$ cat src/rtl/mem_stage_pkg.sv
// Shared types and constants for the memory stage.
// State encoding, access size masks and default trap codes.
package mem_stage_pkg;

    typedef enum logic [1:0] {
        S_IDLE,
        S_REQ,
        S_RESP,
        S_DRAIN
    } state_e;

    localparam logic [3:0] STRB_B = 4'b0001;
    localparam logic [3:0] STRB_H = 4'b0011;
    localparam logic [3:0] STRB_W = 4'b1111;

    localparam logic [3:0] EXC_LOAD_MISALIGN_DEF  = 4'd4;
    localparam logic [3:0] EXC_STORE_MISALIGN_DEF = 4'd6;

    typedef struct packed {
        logic        is_load;
        logic        sgn;
        logic [4:0]  rd;
        logic [31:0] pc;
        logic [31:0] addr;
        logic [3:0]  size;
        logic [31:0] wdata;
    } op_t;

    typedef struct packed {
        logic        valid;
        logic [31:0] pc;
        logic        reg_w_en;
        logic [4:0]  reg_w_rd;
        logic [31:0] reg_w_data;
        logic        exc_en;
        logic [3:0]  exc_code;
        logic [31:0] exc_pc;
    } wb_t;

    function automatic logic misaligned(
        input logic [3:0] size,
        input logic [1:0] off
    );
        return (size == STRB_H && off[0]) ||
               (size == STRB_W && off != 2'b00);
    endfunction

endpackage

$ cat src/rtl/mem_stage_if.sv
// Data bus between the memory stage and the memory system.
// Every request, including a write, gets exactly one response.
interface mem_stage_if;
    logic        MEM_REQ_VALID;
    logic        MEM_REQ_WE;
    logic [31:0] MEM_REQ_ADDR;
    logic [3:0]  MEM_REQ_STRB;
    logic [31:0] MEM_REQ_WDATA;
    logic        MEM_REQ_READY;
    logic        MEM_RESP_VALID;
    logic [31:0] MEM_RESP_RDATA;

    modport master (
        output MEM_REQ_VALID, MEM_REQ_WE, MEM_REQ_ADDR,
        output MEM_REQ_STRB, MEM_REQ_WDATA,
        input  MEM_REQ_READY, MEM_RESP_VALID, MEM_RESP_RDATA
    );

    modport slave (
        input  MEM_REQ_VALID, MEM_REQ_WE, MEM_REQ_ADDR,
        input  MEM_REQ_STRB, MEM_REQ_WDATA,
        output MEM_REQ_READY, MEM_RESP_VALID, MEM_RESP_RDATA
    );
endinterface

$ cat src/rtl/mem_load_align.sv
// Load data extraction: lane shift, size mask and extension.
// Purely combinational; the size mask is the unshifted one.
module mem_load_align
    import mem_stage_pkg::*;
(
    input  logic [31:0] rdata_i,
    input  logic [1:0]  off_i,
    input  logic [3:0]  size_i,
    input  logic        sgn_i,
    output logic [31:0] data_o
);

    logic [31:0] sh;

    assign sh = rdata_i >> {off_i, 3'b000};

    always_comb begin
        data_o = sh;
        unique case (1'b1)
            size_i == STRB_B:
                data_o = {{24{sgn_i & sh[7]}}, sh[7:0]};
            size_i == STRB_H:
                data_o = {{16{sgn_i & sh[15]}}, sh[15:0]};
            default:
                data_o = sh;
        endcase
    end

endmodule

$ cat src/rtl/mem_stage.sv
// Memory stage: issues loads/stores on the data bus and
// produces the registered writeback / trap result.
module mem_stage
    import mem_stage_pkg::*;
#(
    parameter logic [3:0] EXC_LOAD_MISALIGN  = EXC_LOAD_MISALIGN_DEF,
    parameter logic [3:0] EXC_STORE_MISALIGN = EXC_STORE_MISALIGN_DEF
) (
    input  logic        CLK,
    input  logic        RST,
    input  logic        FLUSH,
    output logic        MMU_WAIT,
    input  logic        CUSHION_VALID,
    input  logic [31:0] CUSHION_PC,
    input  logic        CUSHION_REG_W_EN,
    input  logic [4:0]  CUSHION_REG_W_RD,
    input  logic [31:0] CUSHION_REG_W_DATA,
    input  logic        CUSHION_MEM_R_EN,
    input  logic [4:0]  CUSHION_MEM_R_RD,
    input  logic [31:0] CUSHION_MEM_R_ADDR,
    input  logic [3:0]  CUSHION_MEM_R_STRB,
    input  logic        CUSHION_MEM_R_SIGNED,
    input  logic        CUSHION_MEM_W_EN,
    input  logic [31:0] CUSHION_MEM_W_ADDR,
    input  logic [3:0]  CUSHION_MEM_W_STRB,
    input  logic [31:0] CUSHION_MEM_W_DATA,
    input  logic        CUSHION_EXC_EN,
    input  logic [3:0]  CUSHION_EXC_CODE,
    mem_stage_if.master bus,
    output logic        WB_VALID,
    output logic [31:0] WB_PC,
    output logic        WB_REG_W_EN,
    output logic [4:0]  WB_REG_W_RD,
    output logic [31:0] WB_REG_W_DATA,
    output logic        WB_EXC_EN,
    output logic [3:0]  WB_EXC_CODE,
    output logic [31:0] WB_EXC_PC
);

    state_e      state_q, state_d;
    op_t         op_q, op_d;
    wb_t         wb_q, wb_d;
    logic        wait_c;
    logic        mem_en;
    logic [31:0] c_addr;
    logic [3:0]  c_size;
    logic [31:0] ld_data;
    logic        req;

    // A load wins over a store when both are flagged.
    assign mem_en = CUSHION_MEM_R_EN | CUSHION_MEM_W_EN;
    assign c_addr = CUSHION_MEM_R_EN ? CUSHION_MEM_R_ADDR
                                     : CUSHION_MEM_W_ADDR;
    assign c_size = CUSHION_MEM_R_EN ? CUSHION_MEM_R_STRB
                                     : CUSHION_MEM_W_STRB;

    mem_load_align u_align (
        .rdata_i (bus.MEM_RESP_RDATA),
        .off_i   (op_q.addr[1:0]),
        .size_i  (op_q.size),
        .sgn_i   (op_q.sgn),
        .data_o  (ld_data)
    );

    always_ff @(posedge CLK) begin
        if (RST) begin
            state_q <= S_IDLE;
            op_q    <= '0;
            wb_q    <= '0;
        end else begin
            state_q <= state_d;
            op_q    <= op_d;
            wb_q    <= wb_d;
        end
    end

    always_comb begin
        state_d = state_q;
        op_d    = op_q;
        wb_d    = '0;
        wait_c  = 1'b0;
        unique case (state_q)
            S_IDLE: begin
                if (CUSHION_VALID && !FLUSH) begin
                    if (CUSHION_EXC_EN || !mem_en) begin
                        wb_d.valid      = 1'b1;
                        wb_d.pc         = CUSHION_PC;
                        wb_d.reg_w_en   = CUSHION_REG_W_EN;
                        wb_d.reg_w_rd   = CUSHION_REG_W_RD;
                        wb_d.reg_w_data = CUSHION_REG_W_DATA;
                        wb_d.exc_en     = CUSHION_EXC_EN;
                        wb_d.exc_code   = CUSHION_EXC_CODE;
                        wb_d.exc_pc     = CUSHION_PC;
                    end else if (misaligned(c_size, c_addr[1:0])) begin
                        wb_d.valid    = 1'b1;
                        wb_d.pc       = CUSHION_PC;
                        wb_d.exc_en   = 1'b1;
                        wb_d.exc_code = CUSHION_MEM_R_EN
                                      ? EXC_LOAD_MISALIGN
                                      : EXC_STORE_MISALIGN;
                        wb_d.exc_pc   = CUSHION_PC;
                    end else begin
                        wait_c       = 1'b1;
                        op_d.is_load = CUSHION_MEM_R_EN;
                        op_d.sgn     = CUSHION_MEM_R_SIGNED;
                        op_d.rd      = CUSHION_MEM_R_RD;
                        op_d.pc      = CUSHION_PC;
                        op_d.addr    = c_addr;
                        op_d.size    = c_size;
                        op_d.wdata   = CUSHION_MEM_W_DATA;
                        state_d      = S_REQ;
                    end
                end
            end
            S_REQ: begin
                wait_c = 1'b1;
                if (FLUSH) begin
                    state_d = S_IDLE;
                end else if (bus.MEM_REQ_READY) begin
                    state_d = S_RESP;
                end
            end
            S_RESP: begin
                if (bus.MEM_RESP_VALID) begin
                    state_d = S_IDLE;
                    if (!FLUSH) begin
                        wb_d.valid      = 1'b1;
                        wb_d.pc         = op_q.pc;
                        wb_d.reg_w_en   = op_q.is_load;
                        wb_d.reg_w_rd   = op_q.is_load ? op_q.rd : 5'd0;
                        wb_d.reg_w_data = op_q.is_load ? ld_data : 32'd0;
                    end
                end else begin
                    wait_c = 1'b1;
                    if (FLUSH) begin
                        state_d = S_DRAIN;
                    end
                end
            end
            S_DRAIN: begin
                if (bus.MEM_RESP_VALID) begin
                    state_d = S_IDLE;
                end else begin
                    wait_c = 1'b1;
                end
            end
            default: state_d = S_IDLE;
        endcase
    end

    assign req = (state_q == S_REQ);
    assign MMU_WAIT = wait_c & ~RST;

    assign bus.MEM_REQ_VALID = req;
    assign bus.MEM_REQ_WE    = req & ~op_q.is_load;
    assign bus.MEM_REQ_ADDR  = req ? {op_q.addr[31:2], 2'b00} : 32'd0;
    assign bus.MEM_REQ_STRB  = req ? op_q.size << op_q.addr[1:0] : 4'd0;
    assign bus.MEM_REQ_WDATA = req ? op_q.wdata << {op_q.addr[1:0], 3'b000}
                                   : 32'd0;

    assign WB_VALID      = wb_q.valid;
    assign WB_PC         = wb_q.pc;
    assign WB_REG_W_EN   = wb_q.reg_w_en;
    assign WB_REG_W_RD   = wb_q.reg_w_rd;
    assign WB_REG_W_DATA = wb_q.reg_w_data;
    assign WB_EXC_EN     = wb_q.exc_en;
    assign WB_EXC_CODE   = wb_q.exc_code;
    assign WB_EXC_PC     = wb_q.exc_pc;

endmodule

$ cat src/flat_wrapper.sv
// flat-port wrapper written by rule: the top's interface ports become plain ports
module mem_stage_flat import mem_stage_pkg::*;
#(
    parameter logic [3:0] EXC_LOAD_MISALIGN  = EXC_LOAD_MISALIGN_DEF,
    parameter logic [3:0] EXC_STORE_MISALIGN = EXC_STORE_MISALIGN_DEF
)
  (CLK, RST, FLUSH, MMU_WAIT, CUSHION_VALID, CUSHION_PC, CUSHION_REG_W_EN, CUSHION_REG_W_RD, CUSHION_REG_W_DATA, CUSHION_MEM_R_EN, CUSHION_MEM_R_RD, CUSHION_MEM_R_ADDR, CUSHION_MEM_R_STRB, CUSHION_MEM_R_SIGNED, CUSHION_MEM_W_EN, CUSHION_MEM_W_ADDR, CUSHION_MEM_W_STRB, CUSHION_MEM_W_DATA, CUSHION_EXC_EN, CUSHION_EXC_CODE, WB_VALID, WB_PC, WB_REG_W_EN, WB_REG_W_RD, WB_REG_W_DATA, WB_EXC_EN, WB_EXC_CODE, WB_EXC_PC, bus_MEM_REQ_VALID, bus_MEM_REQ_WE, bus_MEM_REQ_ADDR, bus_MEM_REQ_STRB, bus_MEM_REQ_WDATA, bus_MEM_REQ_READY, bus_MEM_RESP_VALID, bus_MEM_RESP_RDATA);
  mem_stage_if bus_i ();
  input  logic CLK;
  input  logic RST;
  input  logic FLUSH;
  output logic MMU_WAIT;
  input  logic CUSHION_VALID;
  input  logic [31:0] CUSHION_PC;
  input  logic CUSHION_REG_W_EN;
  input  logic [4:0] CUSHION_REG_W_RD;
  input  logic [31:0] CUSHION_REG_W_DATA;
  input  logic CUSHION_MEM_R_EN;
  input  logic [4:0] CUSHION_MEM_R_RD;
  input  logic [31:0] CUSHION_MEM_R_ADDR;
  input  logic [3:0] CUSHION_MEM_R_STRB;
  input  logic CUSHION_MEM_R_SIGNED;
  input  logic CUSHION_MEM_W_EN;
  input  logic [31:0] CUSHION_MEM_W_ADDR;
  input  logic [3:0] CUSHION_MEM_W_STRB;
  input  logic [31:0] CUSHION_MEM_W_DATA;
  input  logic CUSHION_EXC_EN;
  input  logic [3:0] CUSHION_EXC_CODE;
  output logic WB_VALID;
  output logic [31:0] WB_PC;
  output logic WB_REG_W_EN;
  output logic [4:0] WB_REG_W_RD;
  output logic [31:0] WB_REG_W_DATA;
  output logic WB_EXC_EN;
  output logic [3:0] WB_EXC_CODE;
  output logic [31:0] WB_EXC_PC;
  output wire logic [$bits(bus_i.MEM_REQ_VALID)-1:0] bus_MEM_REQ_VALID;
  output wire logic [$bits(bus_i.MEM_REQ_WE)-1:0] bus_MEM_REQ_WE;
  output wire logic [$bits(bus_i.MEM_REQ_ADDR)-1:0] bus_MEM_REQ_ADDR;
  output wire logic [$bits(bus_i.MEM_REQ_STRB)-1:0] bus_MEM_REQ_STRB;
  output wire logic [$bits(bus_i.MEM_REQ_WDATA)-1:0] bus_MEM_REQ_WDATA;
  input wire logic [$bits(bus_i.MEM_REQ_READY)-1:0] bus_MEM_REQ_READY;
  input wire logic [$bits(bus_i.MEM_RESP_VALID)-1:0] bus_MEM_RESP_VALID;
  input wire logic [$bits(bus_i.MEM_RESP_RDATA)-1:0] bus_MEM_RESP_RDATA;
  assign bus_MEM_REQ_VALID = bus_i.MEM_REQ_VALID;
  assign bus_MEM_REQ_WE = bus_i.MEM_REQ_WE;
  assign bus_MEM_REQ_ADDR = bus_i.MEM_REQ_ADDR;
  assign bus_MEM_REQ_STRB = bus_i.MEM_REQ_STRB;
  assign bus_MEM_REQ_WDATA = bus_i.MEM_REQ_WDATA;
  assign bus_i.MEM_REQ_READY = bus_MEM_REQ_READY;
  assign bus_i.MEM_RESP_VALID = bus_MEM_RESP_VALID;
  assign bus_i.MEM_RESP_RDATA = bus_MEM_RESP_RDATA;
  mem_stage #(.EXC_LOAD_MISALIGN(EXC_LOAD_MISALIGN), .EXC_STORE_MISALIGN(EXC_STORE_MISALIGN)) u_core (.CLK(CLK), .RST(RST), .FLUSH(FLUSH), .MMU_WAIT(MMU_WAIT), .CUSHION_VALID(CUSHION_VALID), .CUSHION_PC(CUSHION_PC), .CUSHION_REG_W_EN(CUSHION_REG_W_EN), .CUSHION_REG_W_RD(CUSHION_REG_W_RD), .CUSHION_REG_W_DATA(CUSHION_REG_W_DATA), .CUSHION_MEM_R_EN(CUSHION_MEM_R_EN), .CUSHION_MEM_R_RD(CUSHION_MEM_R_RD), .CUSHION_MEM_R_ADDR(CUSHION_MEM_R_ADDR), .CUSHION_MEM_R_STRB(CUSHION_MEM_R_STRB), .CUSHION_MEM_R_SIGNED(CUSHION_MEM_R_SIGNED), .CUSHION_MEM_W_EN(CUSHION_MEM_W_EN), .CUSHION_MEM_W_ADDR(CUSHION_MEM_W_ADDR), .CUSHION_MEM_W_STRB(CUSHION_MEM_W_STRB), .CUSHION_MEM_W_DATA(CUSHION_MEM_W_DATA), .CUSHION_EXC_EN(CUSHION_EXC_EN), .CUSHION_EXC_CODE(CUSHION_EXC_CODE), .bus(bus_i), .WB_VALID(WB_VALID), .WB_PC(WB_PC), .WB_REG_W_EN(WB_REG_W_EN), .WB_REG_W_RD(WB_REG_W_RD), .WB_REG_W_DATA(WB_REG_W_DATA), .WB_EXC_EN(WB_EXC_EN), .WB_EXC_CODE(WB_EXC_CODE), .WB_EXC_PC(WB_EXC_PC));
endmodule
$ cat config.mk
export PLATFORM = ihp-sg13g2
export DESIGN_NAME = mem_stage_flat
export DESIGN_NICKNAME = d
export VERILOG_FILES = /design/src/rtl/mem_stage_pkg.sv /design/src/rtl/mem_stage_if.sv /design/src/rtl/mem_load_align.sv /design/src/rtl/mem_stage.sv /design/src/flat_wrapper.sv
export SDC_FILE = /design/constraint.sdc
export NUM_CORES = 1
export LEC_CHECK = 0
export BUFFER_PORTS_ARGS = -buffer_cell sg13g2_buf_2
export CORE_MARGIN = 20
export CORE_UTILIZATION = 40
export DETAILED_ROUTE_END_ITERATION = 7
export PLACE_DENSITY = 0.67
export SYNTH_ARGS = -nofsm -noshare
export SYNTH_HDL_FRONTEND = slang
export SYNTH_HIERARCHICAL = 1
export SYNTH_SLANG_ARGS = --single-unit
$ cat constraint.sdc
create_clock -name CLK -period 1.7 [get_ports CLK]
set_input_delay 0.17 -clock CLK [delete_from_list [all_inputs] [get_ports CLK]]
set_output_delay 0.17 -clock CLK [all_outputs]
set_load 0.02 [all_outputs]
* Yosys cells after proc, flatten, opt, wreduce, memory -nomap -nowiden *
Index checks and enable logic that the tools add are counted.
Widths: inputs -> output; s select.

storage, ports and cells
  register bits after elaboration = 217
  latch bits = 0
  RAM bits = 0
  memory bits (read-only) = 0
  bits of input ports = 225
  output and inout port bits = 179
  memories kept = 0

cells by class
  add/sub/neg operators = 0
  multiply operators = 0
  div/mod/pow operators = 0
  order comparisons = 0
  eq/ne operators = 13
  shift operators = 3
  multiplexer cells = 32
  bitwise operators = 11
  reductions and logical operators = 13

operator list
  kind                count
  $mux 71             2
  $pmux 71 s2         1
  $mux 32             4
  $mux 108            1
  $mux 37             2
  $mux 33             2
  $pmux 32 s2         1
  $mux 38             1
  $shl 32x5->32       1
  $shr 32x5->32       1
  $mux 2              9
  $eq 4x2->1 const B  2
  $mux 4              2
  $pmux 2 s4          1
  $ne 2x2->1 const B  3
  $ne 3x3->1 const B  2
  $not 1->1           6
  $reduce_and 6->1    1
  $mux 5              1
  $and 1x1->1         4
  $eq 2x2->1 const B  2
  $eq 4x1->1 const B  1
  $eq 4x4->1 const B  1
  $mux 1              4
  13 further kinds    17

* Longest topological paths before layout *
Gate-level depths: netlist (run 1).

  word-level depth = 9
  gate-level depth with buffers = 10
  mapped depth without buffers = 6

* Cells and area by module *
Netlist (run 1), hierarchy kept.

modules (own cells, without submodules)
  module          instances  cells an instance  area each (µm²)  sequential area each (µm²)
  mem_stage       1          1,187              20,011.5         10,630.6
  mem_load_align  1          119                1,358.6          0.0

* Worst setup path before layout (run 1) *
Ideal clock, no wire load.

  kind = input-to-output
  from = in CUSHION_MEM_R_EN
  to = out MMU_WAIT
  arrival = 1,103 ps
  path slack = 427 ps
  cell stages on the path = 8
  cell sequence = buf_8 mux2_1 buf_4 xnor2_1 a22oi_1 buf_4 nand2_1 a221oi_1

between the ends
  longest elaborated chain between the ends = 9
  elaborated cells between the ends (all ways) = 16
  classes of those cells = eq/ne: 2; mux: 6; bitwise: 2; reduce/logical: 6

RTL lines
  element                               line                                      text
  start: declaration                    flat_wrapper.sv:18                        input logic CUSHION_MEM_R_EN;
  $mux 4 or $mux 32 (tied branches)     mem_stage.sv:54, mem_stage.sv:52
  $eq 4x2->1 (tied with other cells)    mem_stage_pkg.sv:44                       return (size == STRB_H && off[0]) ||
  $logic_and 1x1->1 (on tied branches)  mem_stage_pkg.sv:44, mem_stage_pkg.sv:45
  $logic_or 1x1->1                      mem_stage_pkg.sv:44
  $mux 1                                mem_stage.sv:94                           end else if (misaligned(c_size, c_addr[1:0])) begin
  $mux 1 (*)                            mem_stage.sv:85                           if (CUSHION_EXC_EN || !mem_en) begin
  $mux 1 (*)                            mem_stage.sv:84                           if (CUSHION_VALID && !FLUSH) begin
  $pmux 1 s3 (*)                        mem_stage.sv:82                           unique case (state_q)
  $and 1x1->1 (*)                       mem_stage.sv:152                          assign MMU_WAIT = wait_c & ~RST;
  end: declaration                      flat_wrapper.sv:12                        output logic MMU_WAIT;

Mark *: on every way between the ends. The rest lies on a longest branch, timed or not.

* Final worst setup path (run 1) *
  from = reg u_core/op_q[37] (netlist bit)
  to = out bus_MEM_REQ_STRB[3]

between the ends
  longest elaborated chain between the ends = 2

RTL lines
  element                   line                text
  start: declaration        mem_stage.sv:41     op_t op_q, op_d;
  start signal: assignment  mem_stage.sv:72     op_q <= op_d;
  $shl 4x2->4               mem_stage.sv:157    assign bus.MEM_REQ_STRB = req ? op_q.size << op_q.addr[1:0] : 4'd0;
  $mux 4                    mem_stage.sv:157
  end: declaration          flat_wrapper.sv:40  output wire logic [$bits(bus_i.MEM_REQ_STRB)-1:0] bus_MEM_REQ_STRB;

No other way between the ends.

==> summary.md, run 1 <==
| Metric | Value |
|---|---|
| Outcome | completed |
| Number of clock buffers inserted by TritonCTS | 33 |
| Share of the yosys chip area belonging to registers | 0.497 |
| Length of the first detailed-routing pass in iterations | 5 |
| Setup violation total in the final timing report | 0 |
| Most frequent standard cell in the layout excluding fill and tap cells | sg13g2_buf_2 |
| Endpoint arrival time on the critical path | 1.44 ns |
| Area added between synthesis and finish | 32.1% |
| Endpoint type of the worst setup path | output pin |
| Max_cap viols | 0 |
| Fraction of synthesized cell area in xor and xnor cells | 0.000679 |
| Multiplexer fraction of the synthesized cell area | 0.0340 |
| TNS Setup | 0 ns |
| Commonest non-fill, non-tap cells in the layout | 423 x sg13g2_buf_2, 217 x sg13g2_tiehi, 214 x sg13g2_dfrbpq_1 |
| RSZ-0062 raised after global routing | no |
| Actual slew at the worst max-slew pin | 0.341 ns |
| Root buf cell | sg13g2_buf_8 |
| Reg2reg path depth | 6 |
| Count of buffering cells on the critical path with inverters included | 4 |
| Leakage power summed over all cells | between 1500 and 2000 nW |
| Hold WS | 0.0335 ns |
| CP Max Fanout | 8 |
| Number of port buffers | 401 |
| Filler cell count in the final layout | 3016 |
| Count of different cell masters after synthesis | 33 |
| Synth warnings | 5 |
| Area fraction in and, or, nand and nor cells after synthesis | 0.257 |
| Number of well taps | 0 |
| Effective utilization at floorplan | 0.408 |
| Total gr overflow | 0 |
| Mapped cell area | 21400 sq um |
| Overall die height | 271 um |
| Setup clock skew after layout | roughly 0.019 ns |
| Start point of the worst hold path | CUSHION_MEM_W_DATA[2] |
| Largest net degree at the start of global routing | 9 |
| Via count of the first global-routing pass | 11200 |
| Main combinational cell family by area after synthesis | simple AND/OR/NAND/NOR gates |
| Worst setup path category | reg2out |
| Most common cell on crit path | sg13g2_buf_2 |
| Post-Layout Inst Area | approximately 28000 sq um |
| Hold Path Depth | 3 |
| Layout net count | between 2000 and 2500 |
| Worst min-delay path endpoint | u_core/op_q[2]$_SDFFE_PP0P_ |
| Via-per-instance ratio | 5.37 |
| Synth Register Bits | 217 |
| Minimum clock period | 1.61 ns |
| Clock input transition at the sequential cells of the worst setup and hold paths | 0.03 ns |
| Final WL | 55900 um |
| Largest delay contributor family on the critical path | buffers and inverters |
| Dpl hpwl | 46700 um |
| Top FF cell, synth | sg13g2_dfrbpq_1 |
| Mean post-synth cell area | 16.4 sq um |
| Core region area | 52400 sq um |
| Synthesized netlist cell count | approximately 1300 |
| Die area | 73500 sq um |
| Die Wd | 271 um |
| Insertion delay to the later sink of the worst-skew pair | 0.31 ns |
| Type of the worst min-delay path | in2reg |
| Crit start category | register |
| Final hold violations | 0 |
| Final worst slack | 0.0921 ns |
| Std cell rows | 60 |
| Critical-path cell list | buf_1 -> buf_4 -> buf_2 -> mux2_1 -> nor2_1 -> nor3_1 -> buf_2 |
| Relative slew margins | 0.864 |
| Global-route usage over all layers | 0.0963 |
| Final Power | ~13 mW |
| Final period util | 0.946 |
| Clock tree from TritonCTS | built |
| Storage element area | 10600 sq um |
| Share of layout cells above drive strength 1 | 0.263 |
| Reg-to-reg setup timing slack | 0.26 ns |
| Global-route wire length before repair | 81600 um |
| Number of inserted diodes | 0 |
| Number of sinks handled by clock tree synthesis | 217 |
| Post-Place Cell Area | 26700 sq um |
| Drc violations | 0 |
| Slowest stage delay, CP | about 0.25 ns |
| Crit path required time | 1.53 ns |
| Initial DRC Count | roughly 570 |
| Routed WL per cell | between 20 and 30 um |
| Pwr Density | 443 nW/um^2 |
| Pins over their fanout limit | 0 |
| Capture instance of the worst register-to-register path | u_core/WB_EXC_PC[3]$_SDFF_PP0_ |
| Compound-cell area share of the yosys netlist | 0.139 |
| Slowest stage cell on the critical path | sg13g2_dfrbpq_2 |
| Top achievable clock speed | 622 MHz |
| Number of levels the H-tree was split into | 2 |
| GP Congestion | 0.619 |
| Combined area of the multi-input logic cells | 9200 sq um |
| Reg-to-reg critical path startpoint | u_core/state_q[1]$_SDFFE_PP0P_ |
| Number of buffers between clock root and the deepest sink | 3 |
| Number of placed I/O pins | 404 |
| Number of antenna violations at the first check in global routing | 0 |
| Worst IR Drop VDD | 7.08 mV |
| Max-slew violation total from the final report | 0 |
| Detailed-route via count | 10900 |
| Post-DRT Antenna Nets | 0 |
| Worst setup slack before clock tree synthesis | 0.0863 ns |
## cell families (layout without fill, tap and decap cells)
kind of cell,after synthesis,after routing
muxes,40,40
buffers and inverters,125,630
other,2,219
AOI/OAI and AO/OA,305,305
and+or+nand+nor,616,616
xor gates and xnor gates,1,1
DFF,217,217
## Yosys cell counts (2+ instances only)
master	n	area share
sg13g2_nand3_1	28	0.012
sg13g2_nor2_1	149	0.051
sg13g2_and3_1	2	0.0012
sg13g2_nand4_1	4	0.0020
sg13g2_a221oi_1	3	0.0020
sg13g2_buf_2	17	0.0072
sg13g2_nor3_1	10	0.0042
sg13g2_a22oi_1	92	0.047
sg13g2_mux2_1	40	0.034
sg13g2_nand3b_1	3	0.0018
sg13g2_buf_8	22	0.024
sg13g2_nor3_2	36	0.028
sg13g2_buf_16	5	0.011
sg13g2_nand2_1	85	0.029
sg13g2_o21ai_1	40	0.017
sg13g2_or2_1	5	0.0021
sg13g2_buf_4	8	0.0054
sg13g2_inv_1	5	0.0013
sg13g2_nor2b_1	46	0.020
sg13g2_dfrbpq_1	217	0.50
sg13g2_and2_1	152	0.065
sg13g2_nor2_2	2	0.0010
sg13g2_nand2b_1	80	0.034
sg13g2_nor2b_2	3	0.0018
sg13g2_a21oi_2	2	0.0014
sg13g2_nand2_2	10	0.0051
sg13g2_buf_1	68	0.023
sg13g2_a21oi_1	167	0.071
## tightest hold or removal path, cell delays in order
cell	delay (ns)
sg13g2_buf_2	0.06
sg13g2_nand2_1	0.03
sg13g2_a21oi_1	0.05
## worst max path at each step
| stage | slack, ns | startpoint | end | cells after the start |
|---|---|---|---|---|
| 2_1_floorplan | 0.43 | CUSHION_MEM_R_EN | MMU_WAIT | 8 |
| 3_3_place_gp | 0.08 | CUSHION_MEM_R_EN | u_core/WB_EXC_CODE[1]$_SDFF_PP0_ | 10 |
| 3_5_place_dp | 0.09 | CUSHION_MEM_R_EN | u_core/WB_EXC_CODE[1]$_SDFF_PP0_ | 10 |
| 4_1_cts | 0.003 | u_core/state_q[0]$_SDFFE_PP0P_ | bus_MEM_REQ_ADDR[9] | 7 |
| 5_1_grt | 0.001 | u_core/op_q[37]$_SDFFE_PP0P_ | bus_MEM_REQ_WDATA[20] | 7 |
| 6_report | 0.09 | u_core/op_q[37]$_SDFFE_PP0P_ | bus_MEM_REQ_STRB[3] | 7 |
## metal layers
metal | up-vias | global-route usage | wire [um]
Metal1 | 5797 | - | -
Metal3 | 185 | 0.167 | 26800
Metal4 | 0 | 0.00100 | 1270
Metal5 | - | 0 | 0
Metal2 | 4909 | 0.222 | 27800
## layout make-up
| class | count | area share |
|---|---|---|
| multi-input combinational | 962 | 0.326 |
| tie | 219 | 0.0563 |
| sequential | 217 | 0.377 |
| clock inverter | 1 | 0.000193 |
| clock buffer | 34 | 0.0508 |
| timing repair buffer | 590 | 0.189 |
| inverter | 5 | 0.00103 |
## where the power goes
group          total (mW)  internal, mW  switching [mW]
combinational        1.19         0.524           0.667
sequential           7.18          7.12          0.0604
clock                4.15          2.68            1.47
## registers in the layout, indices dropped and copies added (netlist names)
register and flops:
u_core/WB_REG_W_RD 5, u_core/WB_VALID 1, u_core/op_q 107, u_core/WB_REG_W_DATA 32
u_core/state_q 2, u_core/WB_EXC_EN 1, u_core/WB_EXC_CODE 4, u_core/WB_PC 32
u_core/WB_EXC_PC 32, u_core/WB_REG_W_EN 1
## what timing repair did
| action | CTS | global route |
|---|---|---|
| setup buffers | 0 | 1 |
| resized for setup | 2 | 10 |
| pin swaps | 0 | 1 |
| endpoints found under the setup margin | 15 | 31 |
| gates cloned | 0 | 0 |
| hold endpoints to repair | 2 | 1 |
| hold buffers | 2 | 1 |
## through the flow
step                cells   util
floorplan            1523      -
finish               2028  0.539
CTS                  2026  0.538
global route         2028  0.539
detailed placement   1989  0.510
global placement     1989  0.510
Note: power is estimated with default switching activity, not from simulation.
==> inputs of run 2 (changes only) <==
--- a/config.mk
+++ b/config.mk
@@ -12,2 +12,3 @@
 export PLACE_DENSITY = 0.67
+export SLEW_MARGIN = 20
 export SYNTH_ARGS = -nofsm -noshare
--- a/constraint.sdc
+++ b/constraint.sdc
@@ -3,2 +3,2 @@
 set_output_delay 0.17 -clock CLK [all_outputs]
-set_load 0.02 [all_outputs]
+set_load 0.1 [all_outputs]
==> run 2 against run 1 <==
  * Global-route usage down 0.061 points
  * Flip-flop and latch count unchanged
  * Sequential share of layout area down 2.3 points
  * Fmax up 0.57%
  * Die area unchanged
  * Count of clock-buffer cells in the layout unchanged
  * Sequential power about the same
  * Total power up 2.3%
  * Clock skew down 0.012 ns
  * Critical endpoint is now bus_MEM_REQ_WDATA[30]
  * Largest power group unchanged
  * Highest routed layer is now Metal5
==> summary.md, run 2 (synthesis gave the netlist of run 1 again) <==
| Metric | Value |
|---|---|
| Outcome | completed |
| Dpl hpwl | 46900 um (+0.49%) |
| Number of clock buffers inserted by TritonCTS | 33 (unchanged) |
| RSZ-0062 raised after global routing | no |
| Fraction of power consumed by the clock network | 0.323 (-0.008) |
| CP Max Fanout | 8 (unchanged) |
| Initial DRC Count | 578 (+1.9%) |
| Insertion delay to the later sink of the worst-skew pair | 0.30 ns (about the same) |
| Proportion of power drawn by combinational gates | 0.117 (+0.022) |
| Endpoint arrival time on the critical path | 1.43 ns (about the same) |
| Die area | 73500 sq um (unchanged) |
| Number of flip-flops in the largest register | 107 (unchanged) |
| Via count of the first global-routing pass | 11100 (-0.93%) |
| Critical-path cell list | inv_2 -> buf_1 -> buf_1 -> buf_1 -> nor2_1 -> nor3_2 -> buf_4 |
| Number of sinks handled by clock tree synthesis | 217 (unchanged) |
| Setup clock skew after layout | 0.00710 ns (-0.0118 ns) |
| Reg-to-reg setup timing slack | 0.22 ns (-0.04 ns) |
| Post-DRT Antenna Nets | 0 (unchanged) |
| Via-per-instance ratio | 5.32 (-0.90%) |
| Number of buffers between clock root and the deepest sink | 3 (unchanged) |
| Pins over their fanout limit | 0 (unchanged) |
| Combined area of the multi-input logic cells | 9280 sq um (+0.95%) |
| Storage element area | 10600 sq um (unchanged) |
| Internal power component | 10.4 mW (+0.44%) |
| Post-Place Cell Area | 28500 sq um (+6.7%) |
| Most common cell on crit path | sg13g2_buf_1 |
| Number of well taps | 0 (unchanged) |
| Switching Power | 2.44 mW (+11%) |
| Crit start category | register |
| Actual slew at the worst max-slew pin | 0.301 ns (-0.0402 ns) |
| GP Congestion | 0.617 (-0.37%) |
| Max-slew violation total from the final report | 0 (unchanged) |
| Reg2reg path depth | 9 (+3) |
| Slowest stage delay, CP | 0.23 ns (-0.02 ns) |
| Detailed-route via count | 10800 (-0.51%) |
| Worst Setup SP | u_core/op_q[36]$_SDFFE_PP0P_ |
| Number of levels the H-tree was split into | 2 (unchanged) |
| Filler cell count in the final layout | 2868 (-4.9%) |
| Leakage power summed over all cells | 1610 nW (-2.7%) |
| Routed WL per cell | 27.4 um (-0.73%) |
| Type of the worst min-delay path | in2reg |
| Die Wd | 271 um (unchanged) |
| Core region area | 52400 sq um (unchanged) |
| Final period util | 0.940 (-0.00535) |
| Relative slew margins | 0.880 (+0.0160) |
| Reg-to-reg critical path startpoint | u_core/state_q[1]$_SDFFE_PP0P_ |
| Overall die height | 271 um (unchanged) |
| Top achievable clock speed | 625 MHz (+0.57%) |
| Capture instance of the worst register-to-register path | u_core/WB_REG_W_DATA[12]$_SDFF_PP0_ |
| Area added between synthesis and finish | 40.8% |
| Clock input transition at the sequential cells of the worst setup and hold paths | 0.03 ns (about the same) |
| Post-Layout Inst Area | 30100 sq um (+6.5%) |
| Drc violations | 0 (unchanged) |
| Layout net count | 2261 (+0.36%) |
| Slowest stage cell on the critical path | sg13g2_dfrbpq_2 |
| Total gr overflow | 0 (unchanged) |
| Length of the first detailed-routing pass in iterations | 5 (unchanged) |
| Switching part of the total | 0.190 (+0.0151) |
| Effective utilization at floorplan | 0.408 (unchanged) |
| Crit path required time | 1.53 ns (about the same) |
| Std cell rows | 60 (unchanged) |
| Global-route wire length before repair | 81400 um (-0.33%) |
| Setup violation total in the final timing report | 0 (unchanged) |
| Commonest non-fill, non-tap cells in the layout | 371 x sg13g2_buf_2, 217 x sg13g2_tiehi, 214 x sg13g2_dfrbpq_1 |
| Final hold violations | 0 (unchanged) |
| Hold WS | 0.0349 ns (+0.00138 ns) |
| Worst IR Drop VDD | 5.12 mV (-28%) |
| Global-route usage over all layers | 0.0957 (-0.000612) |
| Number of inserted diodes | 0 (unchanged) |
| Clock tree from TritonCTS | built |
| Final WL | 55700 um (-0.34%) |
| Reg power frac | 0.560 (-0.013) |
| Max_cap viols | 0 (unchanged) |
| Number of antenna violations at the first check in global routing | 0 (unchanged) |
| Share of layout cells above drive strength 1 | 0.268 (+0.00437) |
| End point of the critical path | bus_MEM_REQ_WDATA[30] |
| Number of placed I/O pins | 404 (unchanged) |
| Most frequent standard cell in the layout excluding fill and tap cells | sg13g2_buf_2 |
| Number of port buffers | 401 (unchanged) |
| Worst setup path category | reg2out |
| Top reg by flops | u_core/op_q |
| Endpoint type of the worst setup path | output pin |
| Root buf cell | sg13g2_buf_8 |
| Minimum clock period | 1.60 ns (-0.00910 ns) |
| Pwr Density | 426 nW/um^2 (-4.0%) |
| Largest net degree at the start of global routing | 9 (unchanged) |
[run 2: cell types whose count changed in the layout (fill, tap and decap cells not counted), sizes merged]
| cell | delta |
|---|---|
| buf | +9 |
| dlygate4sd3 | -1 |
[run 2: power by group through the flow]
stage | Sequential [mW] | Combinational, mW | Clock (mW)
2_1_floorplan | 7.42 | 0.782 | 0
3_3_place_gp | 7.23 | 1.44 | 0
3_5_place_dp | 7.24 | 1.46 | 0
4_1_cts | 7.18 | 1.47 | 4.20
5_1_grt | 7.19 | 1.61 | 4.38
6_report | 7.18 | 1.49 | 4.14
[run 2: critical path, delay by kind of cell, from the launching register on]
family,cells,cell delay (ns)
flops,1,0.23
simple gates,2,0.18
buf+inv,5,0.72
[run 2: repair_timing]
| action | in CTS | in global routing |
|---|---|---|
| setup endpoints to repair | 29 | 28 |
| gates cloned | 0 | 0 |
| pin swaps | 0 | 3 |
| hold buffers | 1 | 1 |
| gates resized for setup | 10 | 12 |
| setup buffers | 0 | 2 |
| hold endpoints to repair | 1 | 1 |
[run 2: worst min-delay path by stage]
stage	start	end	slack (ns)	depth (start not counted)
floorplan	CUSHION_EXC_CODE[0]	u_core/WB_EXC_CODE[0]$_SDFF_PP0_	0.26	1
global placement	u_core/op_q[101]$_SDFFE_PP0P_	u_core/WB_REG_W_RD[1]$_SDFF_PP0_	0.29	2
detailed placement	u_core/op_q[100]$_SDFFE_PP0P_	u_core/WB_REG_W_RD[0]$_SDFF_PP0_	0.30	2
CTS	CUSHION_PC[8]	u_core/WB_EXC_PC[8]$_SDFF_PP0_	0.004	2
global route	CUSHION_PC[21]	u_core/WB_EXC_PC[21]$_SDFF_PP0_	0.002	2
finish	CUSHION_PC[21]	u_core/WB_EXC_PC[21]$_SDFF_PP0_	0.03	2
[run 2: routing by layer]
layer | wire [um] | track usage | up-vias
Metal1 | - | - | 5814
Metal2 | 28700 | 0.228 | 4827
Metal3 | 25900 | 0.161 | 191
Metal4 | 1060 | 0.000824 | 4
Metal5 | 9 | 0 | -
[run 2: layout make-up]
cell class              count  share of cell area
flip-flops and latches    217               0.354
tie cells                 219              0.0528
repair buffers            598               0.236
inverters                   5            0.000965
multi-input cells         962               0.309
clock inverters             1            0.000181
clock buffers              34              0.0476
[run 2: metrics by stage]
step	util	std cells	total power, mW	setup slack (ns)	TNS, ns
global route	0.575	2036	13.2	0.00257	0
CTS	0.573	2033	12.9	0.000478	0
detailed placement	0.544	1997	8.70	-0.0236	-0.0240
finish	0.575	2036	12.8	0.101	0
global placement	0.544	1995	8.68	0.0809	0
floorplan	-	1523	8.20	-0.257	-0.257
==> inputs of run 3 (changes only) <==
- CORE_UTILIZATION: 40 -> 47
- PLACE_DENSITY: 0.67 -> 0.76
==> run 3 against run 2 <==
  * Critical path depth fell by 1
  * Hold slack improved by 0.00052 ns
  * Fmax fell by 1.0%
  * Combinational power fell by 3%
  * Clock power barely moved
  * Worst setup slack got worse by 0.016 ns
  * Routed wire length fell by 1.6%
  * Final area fell by 3.6%
  * Clock skew rose by 0.0023 ns
  * Die area fell by 13%
  * Non-clock buffer count fell by 9
  * Global-route usage rose by 1.4 points
==> summary.md, run 3 (synthesis gave the netlist of run 1 again) <==
| Metric | Value |
|---|---|
| Pwr Density | 440 nW/um^2 (+3.4%) |
| Dpl hpwl | 45800 um (-2.4%) |
| Final hold violations | 0 (unchanged) |
| Number of well taps | 0 (unchanged) |
| Layout net count | 2252 (-0.40%) |
| Post-DRT Antenna Nets | 0 (unchanged) |
| Number of clock buffers inserted by TritonCTS | 33 (unchanged) |
| Core region area | 44200 sq um (-16%) |
| Final core utilization | 0.656 (+0.0817) |
| Detailed-route via count | 10900 (+0.89%) |
| Number of sinks handled by clock tree synthesis | 217 (unchanged) |
| Setup violation total in the final timing report | 0 (unchanged) |
| Insertion delay to the later sink of the worst-skew pair | 0.31 ns (about the same) |
| Max_cap viols | 0 (unchanged) |
| Leakage power summed over all cells | 1150 nW (-28%) |
| Area added between synthesis and finish | 35.7% |
| Number of levels the H-tree was split into | 2 (unchanged) |
| Final Power | 12.8 mW (-0.30%) |
| Crit start category | register |
| Initial DRC Count | 506 (-12%) |
| Type of the worst min-delay path | in2reg |
| Via count of the first global-routing pass | 11300 (+1.4%) |
| Routed length on Metal2 | 27500 um (-4.2%) |
| Pins over their fanout limit | 0 (unchanged) |
| Top achievable clock speed | 619 MHz (-1.0%) |
| Number of placed I/O pins | 404 (unchanged) |
| Outcome | completed |
| Critical-path cell list | inv_1 -> nor2_1 -> buf_1 -> a22oi_1 -> nor2_1 -> buf_16 |
| Most common cell on crit path | sg13g2_nor2_1 |
| Effective utilization at floorplan | 0.483 (+0.0753) |
| RSZ-0062 raised after global routing | no |
| Length of the first detailed-routing pass in iterations | 4 (-1) |
| Minimum clock period | 1.61 ns (+0.0161 ns) |
| Clock input transition at the sequential cells of the worst setup and hold paths | 0.03 ns (about the same) |
| Number of inserted diodes | 0 (unchanged) |
| Worst setup path category | reg2out |
| Endpoint arrival time on the critical path | 1.44 ns (about the same) |
| Final period util | 0.950 (+0.00949) |
| Metal4 wirelength from detailed routing | 1310 um (+23%) |
| Max-slew violation total from the final report | 0 (unchanged) |
| Number of antenna violations at the first check in global routing | 0 (unchanged) |
| Largest net degree at the start of global routing | 9 (unchanged) |
| Root buf cell | sg13g2_buf_8 |
| Via-per-instance ratio | 5.39 (+1.3%) |
| Clock tree from TritonCTS | built |
| Reg2reg path depth | 9 (unchanged) |
| Number of port buffers | 401 (unchanged) |
| Endpoint type of the worst setup path | output pin |
| Slowest stage cell on the critical path | sg13g2_dfrbpq_1 |
| Slowest stage delay, CP | 0.23 ns (about the same) |
| Setup clock skew after layout | 0.00935 ns (+0.00226 ns) |
| GP Congestion | 0.663 (+7.5%) |
| Routed WL per cell | 27.1 um (-1.1%) |
| Relative slew margins | 0.877 (-0.00347) |
| Share of layout cells above drive strength 1 | 0.260 (-0.00720) |
| Most frequent standard cell in the layout excluding fill and tap cells | sg13g2_buf_2 |
| Overall die height | 253 um (-6.6%) |
| Metal3 routed WL | 26000 um (+0.33%) |
| CP Max Fanout | 8 (unchanged) |
| Drc violations | 0 (unchanged) |
| Die Wd | 253 um (-6.6%) |
| Die area | 64100 sq um (-13%) |
| Number of flip-flops in the largest register | 107 (unchanged) |
| Hold Path Depth | 2 (unchanged) |
| Commonest non-fill, non-tap cells in the layout | 396 x sg13g2_buf_2, 217 x sg13g2_tiehi, 216 x sg13g2_dfrbpq_1 |
| Actual slew at the worst max-slew pin | 0.309 ns (+0.00871 ns) |
| Std cell rows | 55 (-8.3%) |
| Final WL | 54800 um (-1.6%) |
| Number of buffers between clock root and the deepest sink | 3 (unchanged) |
| Crit path required time | 1.53 ns (about the same) |
| Post-CTS setup repair buffer count | 0 (unchanged) |
| Global-route usage over all layers | 0.110 (+0.0138) |
| Worst IR Drop VDD | 8.57 mV (+67%) |
| Total gr overflow | 0 (unchanged) |
| Top reg by flops | u_core/op_q |
| Global-route wire length before repair | 81700 um (+0.42%) |
-- run 3: cell count changes in the layout (fill, tap and decap cells not counted) --
cell | before | now
sg13g2_buf_1 | 158 | 159
sg13g2_buf_16 | 78 | 55
sg13g2_buf_2 | 371 | 396
sg13g2_buf_4 | 9 | 5
sg13g2_buf_8 | 14 | 6
sg13g2_dfrbpq_1 | 214 | 216
sg13g2_dfrbpq_2 | 3 | 1
sg13g2_inv_1 | 5 | 6
sg13g2_inv_2 | 1 | 0
sg13g2_nor2_1 | 143 | 147
sg13g2_nor2_2 | 8 | 4
-- run 3: area by class of cell --
cell class                      count  area, sq um
Multi-Input combinational cell    962         9270
Inverter                            5         27.2
Clock buffer                       34         1430
Timing Repair Buffer              589         6050
Fill cell                        2217        15200
Clock inverter                      1         5.44
Sequential cell                   217        10600
Tie cell                          219         1590
-- run 3: worst max-delay path: cells and delay by family (launching register included) --
family	cells	cell delay [ns]
buffers and inverters	3	0.48
AND/OR/NAND/NOR	2	0.33
flip-flops	1	0.23
AO/OA/AOI/OAI	1	0.10
-- run 3: path summary, 6_finish.rpt --
| path | to | slack (ns) | from |
|---|---|---|---|
| hold / removal | u_core/WB_EXC_PC[8]$_SDFF_PP0_ | 0.04 | CUSHION_PC[8] |
| setup / recovery | bus_MEM_REQ_WDATA[18] | 0.09 | u_core/op_q[36]$_SDFFE_PP0P_ |
| hold reg to reg | u_core/op_q[104]$_SDFFE_PP0P_ | 0.31 | u_core/op_q[104]$_SDFFE_PP0P_ |
| setup reg to reg | u_core/op_q[89]$_SDFFE_PP0P_ | 0.19 | u_core/state_q[0]$_SDFFE_PP0P_ |
-- run 3: timing repair --
item | 4_1_cts | 5_1_grt
gates resized for setup | 2 | 6
hold endpoints to repair | 0 | 2
hold buffers | 0 | 2
endpoints found under the setup margin | 9 | 32
-- run 3: power breakdown --
group / switching [mW] / internal [mW]
clock: 1.47 / 2.68
sequential: 0.0579 / 7.12
combinational: 0.919 / 0.527
total: 2.44 / 10.3
-- run 3: through the flow --
stage,area [sq um],std cells,TNS (ns),hold WS [ns],setup WS (ns)
final,29000,2027,0,0.0354,0.0851
after global routing,29000,2027,0,0.00367,0.00332
after CTS,29000,2025,0,0.00566,0.0175
after detailed placement,27500,1990,-0.152,0.299,-0.0414
after global placement,27500,1988,0,0.292,0.112
after floorplan,23000,1523,-0.257,0.257,-0.257
-- run 3: metal layers --
metal,share of wire,global-route usage
Metal4,0.024,0.00324
Metal5,0,0
Metal3,0.47,0.188
Metal2,0.50,0.254
